$ cat src/rtl/led_blink_pkg.sv
// Shared types for the multi-channel LED driver: channel modes and the
// per-channel configuration record.
package led_blink_pkg;

    localparam int unsigned CFG_PERIOD_W = 12;
    localparam int unsigned CFG_PWM_W    = 4;

    typedef enum logic [1:0] {
        MODE_OFF   = 2'd0,
        MODE_ON    = 2'd1,
        MODE_BLINK = 2'd2,
        MODE_DIM   = 2'd3
    } mode_e;

    typedef struct packed {
        mode_e                   mode;
        logic [CFG_PERIOD_W-1:0] period;
        logic [CFG_PWM_W-1:0]    duty;
    } ch_cfg_t;

endpackage

$ cat src/rtl/led_blink_multi_if.sv
// Configuration strobe and LED/tick outputs of led_blink_multi.
interface led_blink_multi_if #(
    parameter int unsigned CHANNELS = 2,
    parameter int unsigned PERIOD_W = 12,
    parameter int unsigned PWM_W    = 4
);
    localparam int unsigned CH_W = (CHANNELS > 1) ? $clog2(CHANNELS) : 1;

    logic                cfg_we;
    logic [CH_W-1:0]     cfg_ch;
    logic [1:0]          cfg_mode;
    logic [PERIOD_W-1:0] cfg_period;
    logic [PWM_W-1:0]    cfg_duty;
    logic                sync_all;
    logic                tick;
    logic [CHANNELS-1:0] led;

    modport master (
        output cfg_we, cfg_ch, cfg_mode, cfg_period, cfg_duty, sync_all,
        input  tick, led
    );

    modport slave (
        input  cfg_we, cfg_ch, cfg_mode, cfg_period, cfg_duty, sync_all,
        output tick, led
    );
endinterface

$ cat src/rtl/led_tick_gen.sv
// Free-running prescaler: one registered tick pulse every DIV clocks.
module led_tick_gen #(
    parameter int unsigned DIV = 2
) (
    input  logic clk,
    input  logic rst,
    output logic tick
);
    localparam int unsigned CNT_W = $clog2(DIV);

    logic [CNT_W-1:0] cnt_q, cnt_d;
    logic             tick_q, tick_d;

    always_comb begin
        cnt_d  = cnt_q + CNT_W'(1);
        tick_d = 1'b0;
        if (cnt_q == CNT_W'(DIV - 1)) begin
            cnt_d  = '0;
            tick_d = 1'b1;
        end
    end

    always_ff @(posedge clk) begin
        if (rst) begin
            cnt_q  <= '0;
            tick_q <= 1'b0;
        end else begin
            cnt_q  <= cnt_d;
            tick_q <= tick_d;
        end
    end

    assign tick = tick_q;
endmodule

$ cat src/rtl/led_blink_multi.sv
// Multi-channel LED driver: shared tick prescaler and PWM counter, each
// channel independently OFF / ON / BLINK / DIM, reconfigured by write strobe.
module led_blink_multi
    import led_blink_pkg::*;
#(
    parameter int unsigned         CLK_HZ       = 78_000_000,
    parameter int unsigned         TICK_HZ      = 1000,
    parameter int unsigned         CHANNELS     = 2,
    parameter int unsigned         PERIOD_W     = CFG_PERIOD_W,
    parameter int unsigned         PWM_W        = CFG_PWM_W,
    parameter int unsigned         RESET_PERIOD = 500,
    parameter logic [CHANNELS-1:0] INIT_LED     = CHANNELS'(2'b10)
) (
    input  logic              CLKOS,
    input  logic              RST,
    led_blink_multi_if.slave  bus
);
    localparam int unsigned DIV      = CLK_HZ / TICK_HZ;
    localparam int unsigned CH_W     = (CHANNELS > 1) ? $clog2(CHANNELS) : 1;
    localparam int unsigned PWM_LAST = (2 ** PWM_W) - 2;

    localparam ch_cfg_t RESET_CFG = '{
        mode:   MODE_BLINK,
        period: CFG_PERIOD_W'(RESET_PERIOD),
        duty:   '0
    };

    logic                tick_w;
    logic                cfg_valid;
    logic [PWM_W-1:0]    pwm_q, pwm_d;
    logic [CHANNELS-1:0] led_w;

    led_tick_gen #(.DIV(DIV)) u_tick_gen (
        .clk  (CLKOS),
        .rst  (RST),
        .tick (tick_w)
    );

    assign cfg_valid = bus.cfg_we && (32'(bus.cfg_ch) < CHANNELS);

    // Shared PWM counter, period 2^PWM_W-1 so a full-scale duty is always on.
    always_comb begin
        pwm_d = (pwm_q == PWM_W'(PWM_LAST)) ? '0 : pwm_q + PWM_W'(1);
    end

    always_ff @(posedge CLKOS) begin
        if (RST) pwm_q <= '0;
        else     pwm_q <= pwm_d;
    end

    for (genvar i = 0; i < CHANNELS; i++) begin : g_ch
        ch_cfg_t             cfg_q, cfg_d;
        logic [PERIOD_W-1:0] phase_q, phase_d, phase_last;
        logic                led_q, led_d;
        logic                hit;

        assign hit        = cfg_valid && (bus.cfg_ch == CH_W'(i));
        assign phase_last = (cfg_q.period == '0) ? '0
                          : PERIOD_W'(cfg_q.period - CFG_PERIOD_W'(1));

        // Priority: write, then sync_all, then tick.
        always_comb begin
            cfg_d   = cfg_q;
            phase_d = phase_q;
            led_d   = led_q;
            if (hit) begin
                cfg_d.mode   = mode_e'(bus.cfg_mode);
                cfg_d.period = CFG_PERIOD_W'(bus.cfg_period);
                cfg_d.duty   = CFG_PWM_W'(bus.cfg_duty);
                phase_d      = '0;
                case (cfg_d.mode)
                    MODE_OFF:   led_d = 1'b0;
                    MODE_ON:    led_d = 1'b1;
                    MODE_BLINK: led_d = INIT_LED[i];
                    default:    led_d = (pwm_q < PWM_W'(bus.cfg_duty));
                endcase
            end else begin
                case (cfg_q.mode)
                    MODE_OFF: begin
                        led_d   = 1'b0;
                        phase_d = '0;
                    end
                    MODE_ON: begin
                        led_d   = 1'b1;
                        phase_d = '0;
                    end
                    MODE_DIM: begin
                        led_d   = (pwm_q < PWM_W'(cfg_q.duty));
                        phase_d = '0;
                    end
                    default: begin
                        if (bus.sync_all) begin
                            phase_d = '0;
                            led_d   = INIT_LED[i];
                        end else if (tick_w) begin
                            if (phase_q == phase_last) begin
                                phase_d = '0;
                                led_d   = ~led_q;
                            end else begin
                                phase_d = phase_q + PERIOD_W'(1);
                            end
                        end
                    end
                endcase
            end
        end

        always_ff @(posedge CLKOS) begin
            if (RST) begin
                cfg_q   <= RESET_CFG;
                phase_q <= '0;
                led_q   <= INIT_LED[i];
            end else begin
                cfg_q   <= cfg_d;
                phase_q <= phase_d;
                led_q   <= led_d;
            end
        end

        assign led_w[i] = led_q;
    end

    assign bus.tick = tick_w;
    assign bus.led  = led_w;
endmodule
$ cat src/flat_wrapper.sv
// flat-port wrapper written by rule: the top's interface ports become plain ports
module led_blink_multi_flat import led_blink_pkg::*;
#(
    parameter int unsigned         CLK_HZ       = 78_000_000,
    parameter int unsigned         TICK_HZ      = 1000,
    parameter int unsigned         CHANNELS     = 2,
    parameter int unsigned         PERIOD_W     = CFG_PERIOD_W,
    parameter int unsigned         PWM_W        = CFG_PWM_W,
    parameter int unsigned         RESET_PERIOD = 500,
    parameter logic [CHANNELS-1:0] INIT_LED     = CHANNELS'(2'b10)
)
  (CLKOS, RST, bus_cfg_we, bus_cfg_ch, bus_cfg_mode, bus_cfg_period, bus_cfg_duty, bus_sync_all, bus_tick, bus_led);
  led_blink_multi_if #(.CHANNELS(CHANNELS), .PERIOD_W(PERIOD_W), .PWM_W(PWM_W)) bus_i ();
  input  logic CLKOS;
  input  logic RST;
  input wire logic [$bits(bus_i.cfg_we)-1:0] bus_cfg_we;
  input wire logic [$bits(bus_i.cfg_ch)-1:0] bus_cfg_ch;
  input wire logic [$bits(bus_i.cfg_mode)-1:0] bus_cfg_mode;
  input wire logic [$bits(bus_i.cfg_period)-1:0] bus_cfg_period;
  input wire logic [$bits(bus_i.cfg_duty)-1:0] bus_cfg_duty;
  input wire logic [$bits(bus_i.sync_all)-1:0] bus_sync_all;
  output wire logic [$bits(bus_i.tick)-1:0] bus_tick;
  output wire logic [$bits(bus_i.led)-1:0] bus_led;
  assign bus_i.cfg_we = bus_cfg_we;
  assign bus_i.cfg_ch = bus_cfg_ch;
  assign bus_i.cfg_mode = bus_cfg_mode;
  assign bus_i.cfg_period = bus_cfg_period;
  assign bus_i.cfg_duty = bus_cfg_duty;
  assign bus_i.sync_all = bus_sync_all;
  assign bus_tick = bus_i.tick;
  assign bus_led = bus_i.led;
  led_blink_multi #(.CLK_HZ(CLK_HZ), .TICK_HZ(TICK_HZ), .CHANNELS(CHANNELS), .PERIOD_W(PERIOD_W), .PWM_W(PWM_W), .RESET_PERIOD(RESET_PERIOD), .INIT_LED(INIT_LED)) u_core (.CLKOS(CLKOS), .RST(RST), .bus(bus_i));
endmodule
$ cat config.mk
export PLATFORM = ihp-sg13g2
export DESIGN_NAME = led_blink_multi_flat
export DESIGN_NICKNAME = d
export VERILOG_FILES = /design/src/rtl/led_blink_pkg.sv /design/src/rtl/led_blink_multi_if.sv /design/src/rtl/led_tick_gen.sv /design/src/rtl/led_blink_multi.sv /design/src/flat_wrapper.sv
export SDC_FILE = /design/constraint.sdc
export NUM_CORES = 1
export LEC_CHECK = 0
export BUFFER_PORTS_ARGS = -buffer_cell sg13g2_buf_2
export CORE_UTILIZATION = 28
export DETAILED_ROUTE_END_ITERATION = 8
export RECOVER_POWER = 50
export SETUP_SLACK_MARGIN = 0.02
export SLEW_MARGIN = 40
export SYNTH_ARGS = -nofsm -noshare
export SYNTH_HDL_FRONTEND = slang
export SYNTH_SLANG_ARGS = --single-unit
$ cat constraint.sdc
create_clock -name CLKOS -period 1.5 [get_ports CLKOS]
set_input_delay 0.225 -clock CLKOS [delete_from_list [all_inputs] [get_ports CLKOS]]
set_output_delay 0.225 -clock CLKOS [all_outputs]
set_load 0.02 [all_outputs]
Yosys cells after proc, flatten, opt, wreduce, memory -nomap -nowiden
Cells that the tools add are included.
{ "word_totals": {"regBits": 84, "latchBits": 0, "ramBits": 0, "romBits": 0, "in_bits": 23, "output_inout_bits": 3, "word_cells": 71, "n_memories": 0} }
{ "classes": {"addsub": 6, "multipliers": 0, "div_mod_pow": 0, "magnitude_cmp": 3, "eq_ne": 10, "n_shift": 0, "mux": 17, "n_bitwise": 3, "reduce_logical": 19} }
{ "op_table": {"columns": ["op", "count"], "rows": [
  ["$mux 12", 4],
  ["$add 12x1->12 const B", 2],
  ["$eq 12x12->1", 2],
  ["$logic_not 12->1", 2],
  ["$reduce_bool 6->1", 4],
  ["$sub 12x1->12 const B", 2],
  ["$add 17x1->17 const B", 1],
  ["$eq 17x17->1 const B", 1],
  ["$lt 4x4->1", 3],
  ["$reduce_or 6->1", 2],
  ["$mux 1", 9],
  ["$reduce_or 2->1", 4],
  ["$eq 2x1->1 const B", 3],
  ["$eq 2x2->1 const B", 3],
  ["$logic_not 2->1", 3],
  ["$pmux 1 s3", 2],
  ["$add 4x1->4 const B", 1],
  ["$eq 4x4->1 const B", 1],
  ["$pmux 1 s2", 2],
  ["$reduce_and 2->1", 2],
  ["$not 1->1", 3],
  ["$logic_and 1x1->1", 2]
]} }

Depth between registers and ports, before layout
Gate-level depths: netlist (run 1).
{ "depth": {"depth_word": 8, "ltp_mapped": 11, "mapped_depth_nobuf": 8} }

By module
A second synthesis (run 1) with hierarchy kept.
{ "hier_totals": {"hier_cells": 662, "area_unflattened_um2": 9851.9} }
{ "modules_own_cells": {"columns": ["module", "instances", "cells_each", "area_per_inst_um2", "seq_area_each_um2"], "rows": [
  ["led_blink_multi", 1, 563, 8164.5, 3233.3],
  ["led_tick_gen", 1, 99, 1687.4, 881.8]
]} }

Worst setup path before layout (run 1)
OpenSTA, ideal clock, no wires.
{ "synth_path": {"path_kind": "register to register", "from": "register u_core.g_ch[1].cfg_q[7] (netlist name)", "to": "register u_core.g_ch[1].phase_q[8]", "setup_ns": 0.119, "arrival_ns": 1.432, "t_required_ns": 1.381, "slack_ns": -0.051, "path_stages_with_launch": 12, "path_buffers": 3, "period_less_slack_ns": 1.551, "path_cell_list": "dfrbpq_1 buf_8 or4_1 buf_4 nor4_2 a22oi_1 nand2b_1 a22oi_1 nand4_1 nand3b_1 buf_8 nor2_2"} }
{ "synth_via": {"elab_chain_cells": 4, "elab_cells_between_ends": 5, "cone_classes": "add/sub (1); eq/ne (1); mux (2); reduce/logical (1)"} }
{ "synth_rtl": {"columns": ["element", "line", "source"], "rows": [
  ["from (decl)", "led_blink_multi.sv:52", "ch_cfg_t cfg_q, cfg_d;"],
  ["from (signal assigned)", "led_blink_multi.sv:114", "cfg_q <= cfg_d;"],
  ["$sub 12x1->12 / $logic_not 12->1 (equally long branches)", "led_blink_multi.sv:59, led_blink_multi.sv:58", null],
  ["$mux 12 *", "led_blink_multi.sv:58", "assign phase_last = (cfg_q.period == '0) ? '0"],
  ["$eq 12x12->1 *", "led_blink_multi.sv:96", "if (phase_q == phase_last) begin"],
  ["$mux 12 *", "led_blink_multi.sv:96", null],
  ["to (signal assigned)", "led_blink_multi.sv:115", "phase_q <= phase_d;"],
  ["to (decl)", "led_blink_multi.sv:53", "logic [PERIOD_W-1:0] phase_q, phase_d, phase_last;"]
]} }
Every way passes the cells marked *; elsewhere a longest branch is shown, timed or not.
A chain may end at the register's enable or synchronous reset.

Worst setup path after layout (run 1)
{ "layout_path": {"from": "register u_core.g_ch[0].cfg_q[8] (netlist name)", "to": "register u_core.g_ch[0].phase_q[11]"} }
{ "layout_via": {"elab_chain_cells": 4, "elab_cells_between_ends": 5, "cone_classes": "add/sub (1); eq/ne (1); mux (2); reduce/logical (1)"} }
{ "layout_rtl": {"columns": ["element", "line"], "rows": [
  ["from (decl)", "led_blink_multi.sv:52"],
  ["from (signal assigned)", "led_blink_multi.sv:114"],
  ["$sub 12x1->12 / $logic_not 12->1 (equally long branches)", "led_blink_multi.sv:59, led_blink_multi.sv:58"],
  ["$mux 12 *", "led_blink_multi.sv:58"],
  ["$eq 12x12->1 *", "led_blink_multi.sv:96"],
  ["$mux 12 *", "led_blink_multi.sv:96"],
  ["to (signal assigned)", "led_blink_multi.sv:115"],
  ["to (decl)", "led_blink_multi.sv:53"]
]} }
Marked as above.

==> results of run 1 <==
[state kept, by name (all words and copies together), names as in the netlist]
signal / count
u_core.g_ch.cfg_q: 36
u_core.g_ch.phase_q: 24
u_core.u_tick_gen.cnt_q: 17
u_core.pwm_q: 4
u_core.g_ch.led_q: 2
u_core.u_tick_gen.tick: 1
[kinds of logic after synthesis]
group,synth area share
xor+xnor,0.08578
flops,0.4343
buf+inv,0.08080
other cells,0.0007659
simple gates,0.2684
compound gates,0.1066
mux,0.02336
[routing by layer]
metal,global-route usage,vias up,wire [microns]
Metal5,0,-,0
Metal4,0,0,394
Metal3,0.07673,70,7269
Metal2,0.1217,1921,9060
Metal1,-,2464,-
[power groups by stage]
stage	sequential, mW	combinational [mW]	clock [mW]
floorplan	3.11	0.252	0
global placement	3.11	0.341	0
detailed placement	3.11	0.345	0
CTS	3.09	0.359	2.44
global route	3.10	0.412	2.53
finish	3.09	0.367	2.40
[how the worst max path moves through the flow]
stage                                        start                    endpoint  slack (ps)  depth (start not counted)
after global placement     u_core.g_ch[1].cfg_q[7]   u_core.g_ch[1].phase_q[9]         -70                         11
after detailed placement   u_core.g_ch[1].cfg_q[8]   u_core.g_ch[1].phase_q[1]        -100                          9
after global routing      u_core.g_ch[0].cfg_q[13]   u_core.g_ch[0].phase_q[9]        -250                         12
after CTS                  u_core.g_ch[1].cfg_q[9]   u_core.g_ch[1].phase_q[9]         -60                         10
after floorplan           u_core.g_ch[1].cfg_q[12]   u_core.g_ch[1].phase_q[8]         -30                         11
final                      u_core.g_ch[0].cfg_q[8]  u_core.g_ch[0].phase_q[11]         -80                         13
[area by class of cell]
cell class,count,share of cell area
Clock buffer,20,0.06550
Tie cell,84,0.05178
Timing Repair Buffer,162,0.1200
Sequential cell,84,0.3507
Multi-Input combinational cell,444,0.3934
Clock inverter,12,0.005548
Inverter,28,0.01295
[metrics by stage]
| stage | worst slack, ps | instance area [sq um] | utilization | hold WS, ps |
|---|---|---|---|---|
| after floorplan | -33.19 | 10090 | - | 258.9 |
| after global placement | -65.56 | 10670 | 0.3206 | 271.8 |
| after detailed placement | -102.7 | 10670 | 0.3206 | 273.9 |
| after CTS | -55.18 | 11670 | 0.3507 | 95.85 |
| after global routing | -248.3 | 11770 | 0.3539 | 100.2 |
| final | -75.06 | 11770 | 0.3539 | 114.3 |
[layout by cell type (no fill, tap or decap), types with 3 or more instances in the layout]
cell and count:
nor2_1 48, and2_1 7, buf_1 112, tiehi 84
buf_16 16, xnor2_1 31, or2_1 14, buf_8 10
or3_1 4, and4_1 4, buf_2 42, a22oi_1 11
dfrbpq_2 8, xor2_1 25, and3_1 4, a221oi_1 10
nor4_2 9, nand3_1 16, nor2b_1 16, nand2b_1 19
inv_1 40, nand2_1 65, nor3_1 11, nand3b_1 4
dfrbpq_1 76, nor2_2 26, nor3_2 3, a21oi_1 51
nand4_1 12, a21o_1 3, o21ai_1 26, nor4_1 7
mux2_1 10
[worst reg2reg max path: cells and delay by family, from the launching register on]
family / cells / stage delay [ps]
and+or+nand+nor: 5 / 520
DFF: 1 / 210
buffers and inverters: 6 / 600
AOI/OAI and AO/OA: 2 / 120
[repair_timing]
action,4_1_cts,5_1_grt
setup buffers,5,12
resized for setup,19,6
pin swaps,16,13
setup endpoints to repair,26,30
==> results.md, run 1 <==
* Share of layout cells above drive strength 1 at 0.1463
* P_leak at 1394 nW
* RSZ-0062 raised after global routing: yes
* Via count at 4455
* Most common library cells after synthesis: dfrbpq_1, nand2_1, a21oi_1
* Status: complete, but fails checks
* R2r endpoint: u_core.g_ch[0].phase_q[11]
* Per-cell routed wire length at 20.05 microns
* Max-cap viol count at 0
* # rows at 48
* CORE AREA at 0.03327 sq mm
* Full die area at 0.04795 sq mm
* PwrDens at 497.3 mW/mm^2
* Tcrit/Tclk final at 1.050
* CTS Root Cell: buf_8
* Switching Power at 0.9880 mW
* Synth Cell Area at 0.009477 sq mm
* CTS buffer count at 17
* Global route overflow at 0
* Cells after Synth at 605
* Worst Skew at 3.174 ps
* CP top delay family: buffers and inverters
* Peak supply drop at 12.56 mV
* Crit path buffers/inverters at 6
* Top_reg_cell synth: dfrbpq_1
* Drt first pass iters at 4
* Crit. End Element: flop
* Max_slew headroom at 0.8841
* DP Wirelength at 12.88 mm
* Multi-input gate area at 0.004632 sq mm
* CP cell instances: nor2_2 > buf_1 > nand4_1 > buf_2 > buf_1 > a21oi_1 > a221oi_1 > nand4_1 > buf_1 > nand3b_1 > buf_4 > buf_8 > nor2_1
* Max Clock Freq at 634.9 MHz
* Tmin final at 1575 ps
* Die extent in y at 219.0 microns
* Max Slew Vio Count at 0
* Top cell type's share of synthesized area at 0.4343
* Most used cell, CP: buf_1
* Post-Syn Area per Cell at 15.66 sq um
* Min-delay src: bus_cfg_duty[0]
* Combinational share of power at 0.063
* # fillers at 2180
* Most frequent cell after synthesis: dfrbpq_1
* Area grow syn2layout at 24.24%
* Drt first-iter violations at 200
* CP max-delay cell: dfrbpq_1
* Post-synth top area cell: dfrbpq_1
* Final non-filler cell total at 834
* Failing checks: fanout limit, setup timing
* IO Pins at 26
* Taps Inserted at 0
* Setup ws final at -75.06 ps
* Endpoints failing setup at 24
* Worst Setup Path Type: reg2reg
* # diodes at 0
* Critical Path RT at 1670 ps
* Worst-Margin Slew at 290.5 ps
* Seq cells post-synth at 84
* CTS max path bufs at 2
* CTS tree: built
* Max-fanout violation count at 1
* Clock Power Share at 0.409
* CTS hold repair buffers at 0
* Sequential power share at 0.528
* HP Class: in2reg
* Worst setup SP type: flop
* First-pass GRT wire length at 27.45 mm
* Synth top area cells: dfrbpq_1, nand2_1, a21oi_1, xnor2_1, nor2_1
* Ys Warns at 1
* Storage element area at 0.004130 sq mm
* Inst Count DP at 785
* Initial antenna violation count at 0
* Die Wd at 219.0 microns
* Fin Setup TNS at -1234 ps
* R2R cell count at 13
* Final hold vios at 0
* Switching part of the total power at 0.1688
* Critical path peak fanout at 7
* Hold-critical path depth at 3
* Antenna-violating nets left at 0
* Reg2reg setup slack at -80 ps
* Design Power at 5.855 mW
* Slowest stage delay, CP at 210 ps
* DR vias/cell at 5.342
* CTS clock-pin slew for the worst setup and hold paths at 30 ps
* Final WL at 16.73 mm
* Worst Path Arrival at 1750 ps
* Tot GR Track Use at 0.04843
* Worst reg2reg path startpoint: u_core.g_ch[0].cfg_q[8]
* Vias in the first global route at 4558
* Num Clock Sinks at 84
* Routability cong. at 0.4933
* Largest net degree at the start of global routing at 17
* H-Tree Depth at 4
* Sequential area share after synthesis at 0.4343
* Power Internal at 4.865 mW
* Port bufs at 25
* # DRC at 0
* NumNets Final at 844
* Worst-skew pair later-pin latency at 300 ps
* Synth unique cells at 35
* Hold EP: u_core.g_ch[0].cfg_q[0]
* Initial Utilization at 0.2848
No activity file was read; power rests on OpenSTA's default activity.
==> run 2: changes to the inputs <==
- PLACE_DENSITY_LB_ADDON: unset -> 0.1
==> results.md, run 2 (synthesis results as in run 1) <==
* Status: complete, but fails checks
* Failing checks: fanout limit, setup timing
* CTS tree: built
* Tot GR Track Use at 0.05402
* CORE AREA at 0.03327 sq mm
* # DRC at 0
* Max_slew headroom at 0.8605
* Area grow syn2layout at 23.26%
* Most common cell after layout, fill and taps aside: buf_1
* Antenna-violating nets left at 0
* RSZ-0062 raised after global routing: yes
* Design Power at 5.855 mW
* Top Registers: u_core.g_ch.cfg_q (36), u_core.g_ch.phase_q (24), u_core.u_tick_gen.cnt_q (17)
* Slowest stage delay, CP at 210 ps
* HP Class: in2reg
* DP Worst Slack at -174.2 ps
* # rows at 48
* Area post-placement at 0.01069 sq mm
* Tcrit/Tclk final at 1.102
* Full die area at 0.04795 sq mm
* CTS Root Cell: buf_8
* Max Clock Freq at 605.2 MHz
* P_leak at 1389 nW
* Most frequent cells in the layout: buf_1, tiehi, dfrbpq_1, nand2_1, a21oi_1
* Metal2 Wirelength at 9.708 mm
* Port bufs at 25
* Critical path peak fanout at 5
* PwrDens at 501.2 mW/mm^2
* Fin Setup TNS at -2054 ps
* Crit. End Element: flop
* Die Wd at 219.0 microns
* DR vias/cell at 5.308
* First-pass GRT wire length at 29.61 mm
* Num Clock Sinks at 84
* Initial antenna violation count at 0
* NumNets Final at 843
* Most used cell, CP: buf_4
* Initial Utilization at 0.2848
* Metal3 routed WL at 8.593 mm
* Global route overflow at 0
* Metal4 wire length at 350 microns
* Worst Skew at 4.162 ps
* Drt first-iter violations at 192
* Via count at 4406
* Final WL at 18.65 mm
* Max-fanout violation count at 1
* CP cell instances: or4_1 > buf_4 > nor4_2 > a22oi_1 > nand2b_1 > a22oi_1 > nand4_1 > nand3b_1 > buf_4 > buf_4 > nor2_2
* Max Slew Vio Count at 0
* Final Cell Area at 0.01168 sq mm
* DP Wirelength at 14.62 mm
* Tmin final at 1652 ps
* Critical Path RT at 1690 ps
* IO Pins at 26
* H-Tree Depth at 4
* CP max-delay cell: or4_1
* Setup ws final at -152.3 ps
* CTS buffer count at 17
* Worst Setup Path Type: reg2reg
* Routability cong. at 0.4977
* Worst-Margin Slew at 349.9 ps
* Largest net degree at the start of global routing at 17
* Die extent in y at 219.0 microns
* CTS max path bufs at 2
* Final hold vios at 0
* Vias in the first global route at 4677
* Worst Path Arrival at 1840 ps
* CTS clock-pin slew for the worst setup and hold paths at 30 ps
* Worst setup SP type: flop
* Share of layout cells above drive strength 1 at 0.1422
* Largest register FFs at 36
* Taps Inserted at 0
* Hold Slack at 115.2 ps
* Peak supply drop at 6.971 mV
* Largest Register: u_core.g_ch.cfg_q
* Worst-skew pair later-pin latency at 300 ps
* Drt first pass iters at 4
* Endpoints failing setup at 24
* Max-cap viol count at 0
* Per-cell routed wire length at 22.47 microns
* # diodes at 0
## run 2: report_power, final
group / switching [mW] / total (mW) / internal [mW]
Combinational: 0.208 / 0.365 / 0.157
Clock: 0.777 / 2.40 / 1.62
Sequential: 0.0303 / 3.09 / 3.06
Total: 1.02 / 5.85 / 4.84
## run 2: final cells by class
type,instances,area (sq um)
repair buffers,161,1361
clock buffers,17,749.3
fillers,2233,21590
tie cells,84,609.6
clock inverters,12,65.32
inverters,28,152.4
multi-input cells,444,4618
flip-flops and latches,84,4126
## run 2: worst paths after layout
path                           startpoint                         to  slack (ps)  depth (start not counted)
setup / recovery  u_core.g_ch[1].cfg_q[7]  u_core.g_ch[1].phase_q[8]        -150                         11
hold / removal         bus_cfg_period[11]   u_core.g_ch[1].cfg_q[15]         120                          3
setup reg to reg  u_core.g_ch[1].cfg_q[7]  u_core.g_ch[1].phase_q[8]        -150                         11
hold reg to reg   u_core.g_ch[1].cfg_q[3]    u_core.g_ch[1].cfg_q[3]         300                          2
## run 2: critical path: cells and delay by family (launching register included)
family / cells / cell delay [ps]
flip-flops: 1 / 190
buffers and inverters: 3 / 330
AO/OA/AOI/OAI: 2 / 250
AND/OR/NAND/NOR: 6 / 780
## run 2: timing repair
item | CTS | global route
gates resized for setup | 6 | 11
setup endpoints to repair | 26 | 28
pin swaps | 11 | 24
setup buffers | 5 | 13
hold buffers | 0 | 0
## run 2: per-layer routing
| metal | share of wire | global-route usage | vias up |
|---|---|---|---|
| Metal1 | - | - | 2447 |
| Metal2 | 0.52 | 0.1285 | 1904 |
| Metal3 | 0.46 | 0.09072 | 55 |
| Metal4 | 0.019 | 0.0006438 | 0 |
| Metal5 | 0 | 0 | - |
## run 2: per-stage QoR
step / cells / utilization
3_3_place_gp: 783 / 0.3213
2_1_floorplan: 688 / -
4_1_cts: 817 / 0.3480
5_1_grt: 830 / 0.3511
3_5_place_dp: 783 / 0.3213
6_report: 830 / 0.3511
==> run 3: changes to the inputs <==
- REMOVE_ABC_BUFFERS: unset -> 1
==> results.md, run 3 (synthesis results as in run 1) <==
* Status: complete, but fails checks
* Failing checks: fanout limit, setup timing
* Most frequent cells in the layout: buf_1, tiehi, dfrbpq_1, nand2_1, a21oi_1
* Die Wd at 219.0 microns
* Via count at 4418
* Vias in the first global route at 4872
* Final Cell Area at 0.01178 sq mm
* # fillers at 2219
* Max Clock Freq at 609.2 MHz
* Final WL at 17.96 mm
* H-Tree Depth at 4
* Final hold vios at 0
* Switching part of the total power at 0.1752
* Crit. End Element: flop
* Tot GR Track Use at 0.05230
* Largest Register: u_core.g_ch.cfg_q
* Initial antenna violation count at 0
* Sequential power share at 0.526
* # rows at 48
* DP Wirelength at 14.23 mm
* Largest net degree at the start of global routing at 17
* Full die area at 0.04795 sq mm
* Worst Skew at 5.542 ps
* Clock Power Share at 0.411
* Max Slew Vio Count at 0
* Worst-skew pair later-pin latency at 300 ps
* Switching Power at 1.029 mW
* Max-cap viol count at 0
* Tcrit/Tclk final at 1.094
* Largest register FFs at 36
* Area grow syn2layout at 24.32%
* Antenna-violating nets left at 0
* CTS hold repair buffers at 0
* Routability cong. at 0.4907
* CTS clock-pin slew for the worst setup and hold paths at 30 ps
* RSZ-0062 raised after global routing: yes
* Inst Count DP at 792
* Tmin final at 1641 ps
* Worst reg2reg path startpoint: u_core.g_ch[1].cfg_q[7]
* Combinational share of power at 0.063
* Worst setup SP type: flop
* Per-cell routed wire length at 21.51 microns
* Endpoints failing setup at 24
* Area post-placement at 0.01073 sq mm
* Critical path peak fanout at 5
* Critical Path RT at 1680 ps
* Final non-filler cell total at 835
* Worst Path Arrival at 1830 ps
* Hold EP: u_core.g_ch[1].cfg_q[7]
* Num Clock Sinks at 84
* CTS buffer count at 17
* Hold-critical path depth at 3
* Taps Inserted at 0
* Share of layout cells above drive strength 1 at 0.1401
* Worst Setup Path Type: reg2reg
* Most common cell after layout, fill and taps aside: buf_1
* Reg2reg setup slack at -140 ps
* CTS max path bufs at 2
* Hold Slack at 105.7 ps
* NumNets Final at 848
* Drt first pass iters at 4
* Port bufs at 25
* Die extent in y at 219.0 microns
* HP Class: in2reg
* Setup ws final at -141.5 ps
* IO Pins at 26
* CTS Root Cell: buf_8
* CTS tree: built
* Worst-Margin Slew at 397.4 ps
* Initial Utilization at 0.2848
* R2r endpoint: u_core.g_ch[1].phase_q[8]
* Top Registers: u_core.g_ch.cfg_q (36), u_core.g_ch.phase_q (24), u_core.u_tick_gen.cnt_q (17)
* First-pass GRT wire length at 29.10 mm
* Global route overflow at 0
* DR vias/cell at 5.291
* Peak supply drop at 6.739 mV
* Max-fanout violation count at 1
* CORE AREA at 0.03327 sq mm
* # diodes at 0
* PwrDens at 498.7 mW/mm^2
* # DRC at 0
* Max_slew headroom at 0.8415
* Power Internal at 4.844 mW
* R2R cell count at 10
* P_leak at 1384 nW
* Min-delay src: bus_cfg_period[3]
* Drt first-iter violations at 173
==> run 3: cell types whose count changed in the layout (fill, tap and decap cells not counted), moves of 3 or more <==
| cell | delta |
|---|---|
| nor2_2 | +3 |
| buf_2 | -4 |
| buf_4 | -3 |
| buf_8 | +3 |
| nor2_1 | -3 |
| buf_1 | +8 |
==> run 3: cell type report <==
cell class,instances,area [sq um],area share
clock buffer,17,749.3,0.06361
clock inverter,12,65.32,0.005544
inverter,28,152.4,0.01294
multi-input combinational,444,4625,0.3926
sequential,84,4124,0.3501
tie,84,609.6,0.05175
timing repair buffer,166,1455,0.1235
==> run 3: per-stage QoR <==
step	utilization	setup WS [ps]	power [mW]	setup TNS (ps)
6_report	0.3541	-141.5	5.875	-2082
3_5_place_dp	0.3225	-156.4	3.468	-2284
5_1_grt	0.3541	-269.8	6.074	-5187
3_3_place_gp	0.3225	-170.5	3.466	-2444
4_1_cts	0.3520	-122.9	5.926	-1908
2_1_floorplan	-	-219.8	3.302	-4804
==> run 3: worst max-delay path, stage by stage, from the launching register on <==
cell and delay, ps:
dfrbpq_1 180, or4_1 220, buf_8 100, nor4_2 180, a22oi_1 150, nand2b_1 130, a22oi_1 100, nand4_1 180
nand3b_1 130, buf_2 130, nor2_2 40
==> run 3: worst max-delay path by stage <==
stage	end	from	slack [ps]
floorplan	u_core.g_ch[0].phase_q[0]	u_core.g_ch[0].cfg_q[4]	-220
finish	u_core.g_ch[1].phase_q[8]	u_core.g_ch[1].cfg_q[7]	-140
CTS	u_core.g_ch[1].phase_q[9]	u_core.g_ch[1].cfg_q[7]	-120
detailed placement	u_core.g_ch[1].phase_q[5]	u_core.g_ch[1].cfg_q[8]	-160
global route	u_core.g_ch[1].phase_q[9]	u_core.g_ch[1].cfg_q[7]	-270
global placement	u_core.g_ch[1].phase_q[5]	u_core.g_ch[1].cfg_q[8]	-170
==> run 3: power by group through the flow <==
stage                     Combinational [mW]  Sequential, mW  Clock, mW
final                                  0.370            3.09       2.42
after global routing                   0.416            3.09       2.56
after global placement                 0.353            3.11          0
after CTS                              0.369            3.09       2.47
after floorplan                        0.177            3.13          0
after detailed placement               0.352            3.12          0
==> run 3: what timing repair did <==
item	in CTS	in global routing
resized for setup	14	9
setup buffers	7	7
cloned	0	0
endpoints found under the setup margin	23	30
pin swaps	35	15
==> run 3: routing by layer <==
layer / up-vias / wire length, microns / track usage
Metal5: - / 0 / 0
Metal4: 0 / 223 / 0
Metal3: 35 / 8475 / 0.09272
Metal2: 1916 / 9265 / 0.1187
Metal1: 2467 / - / -
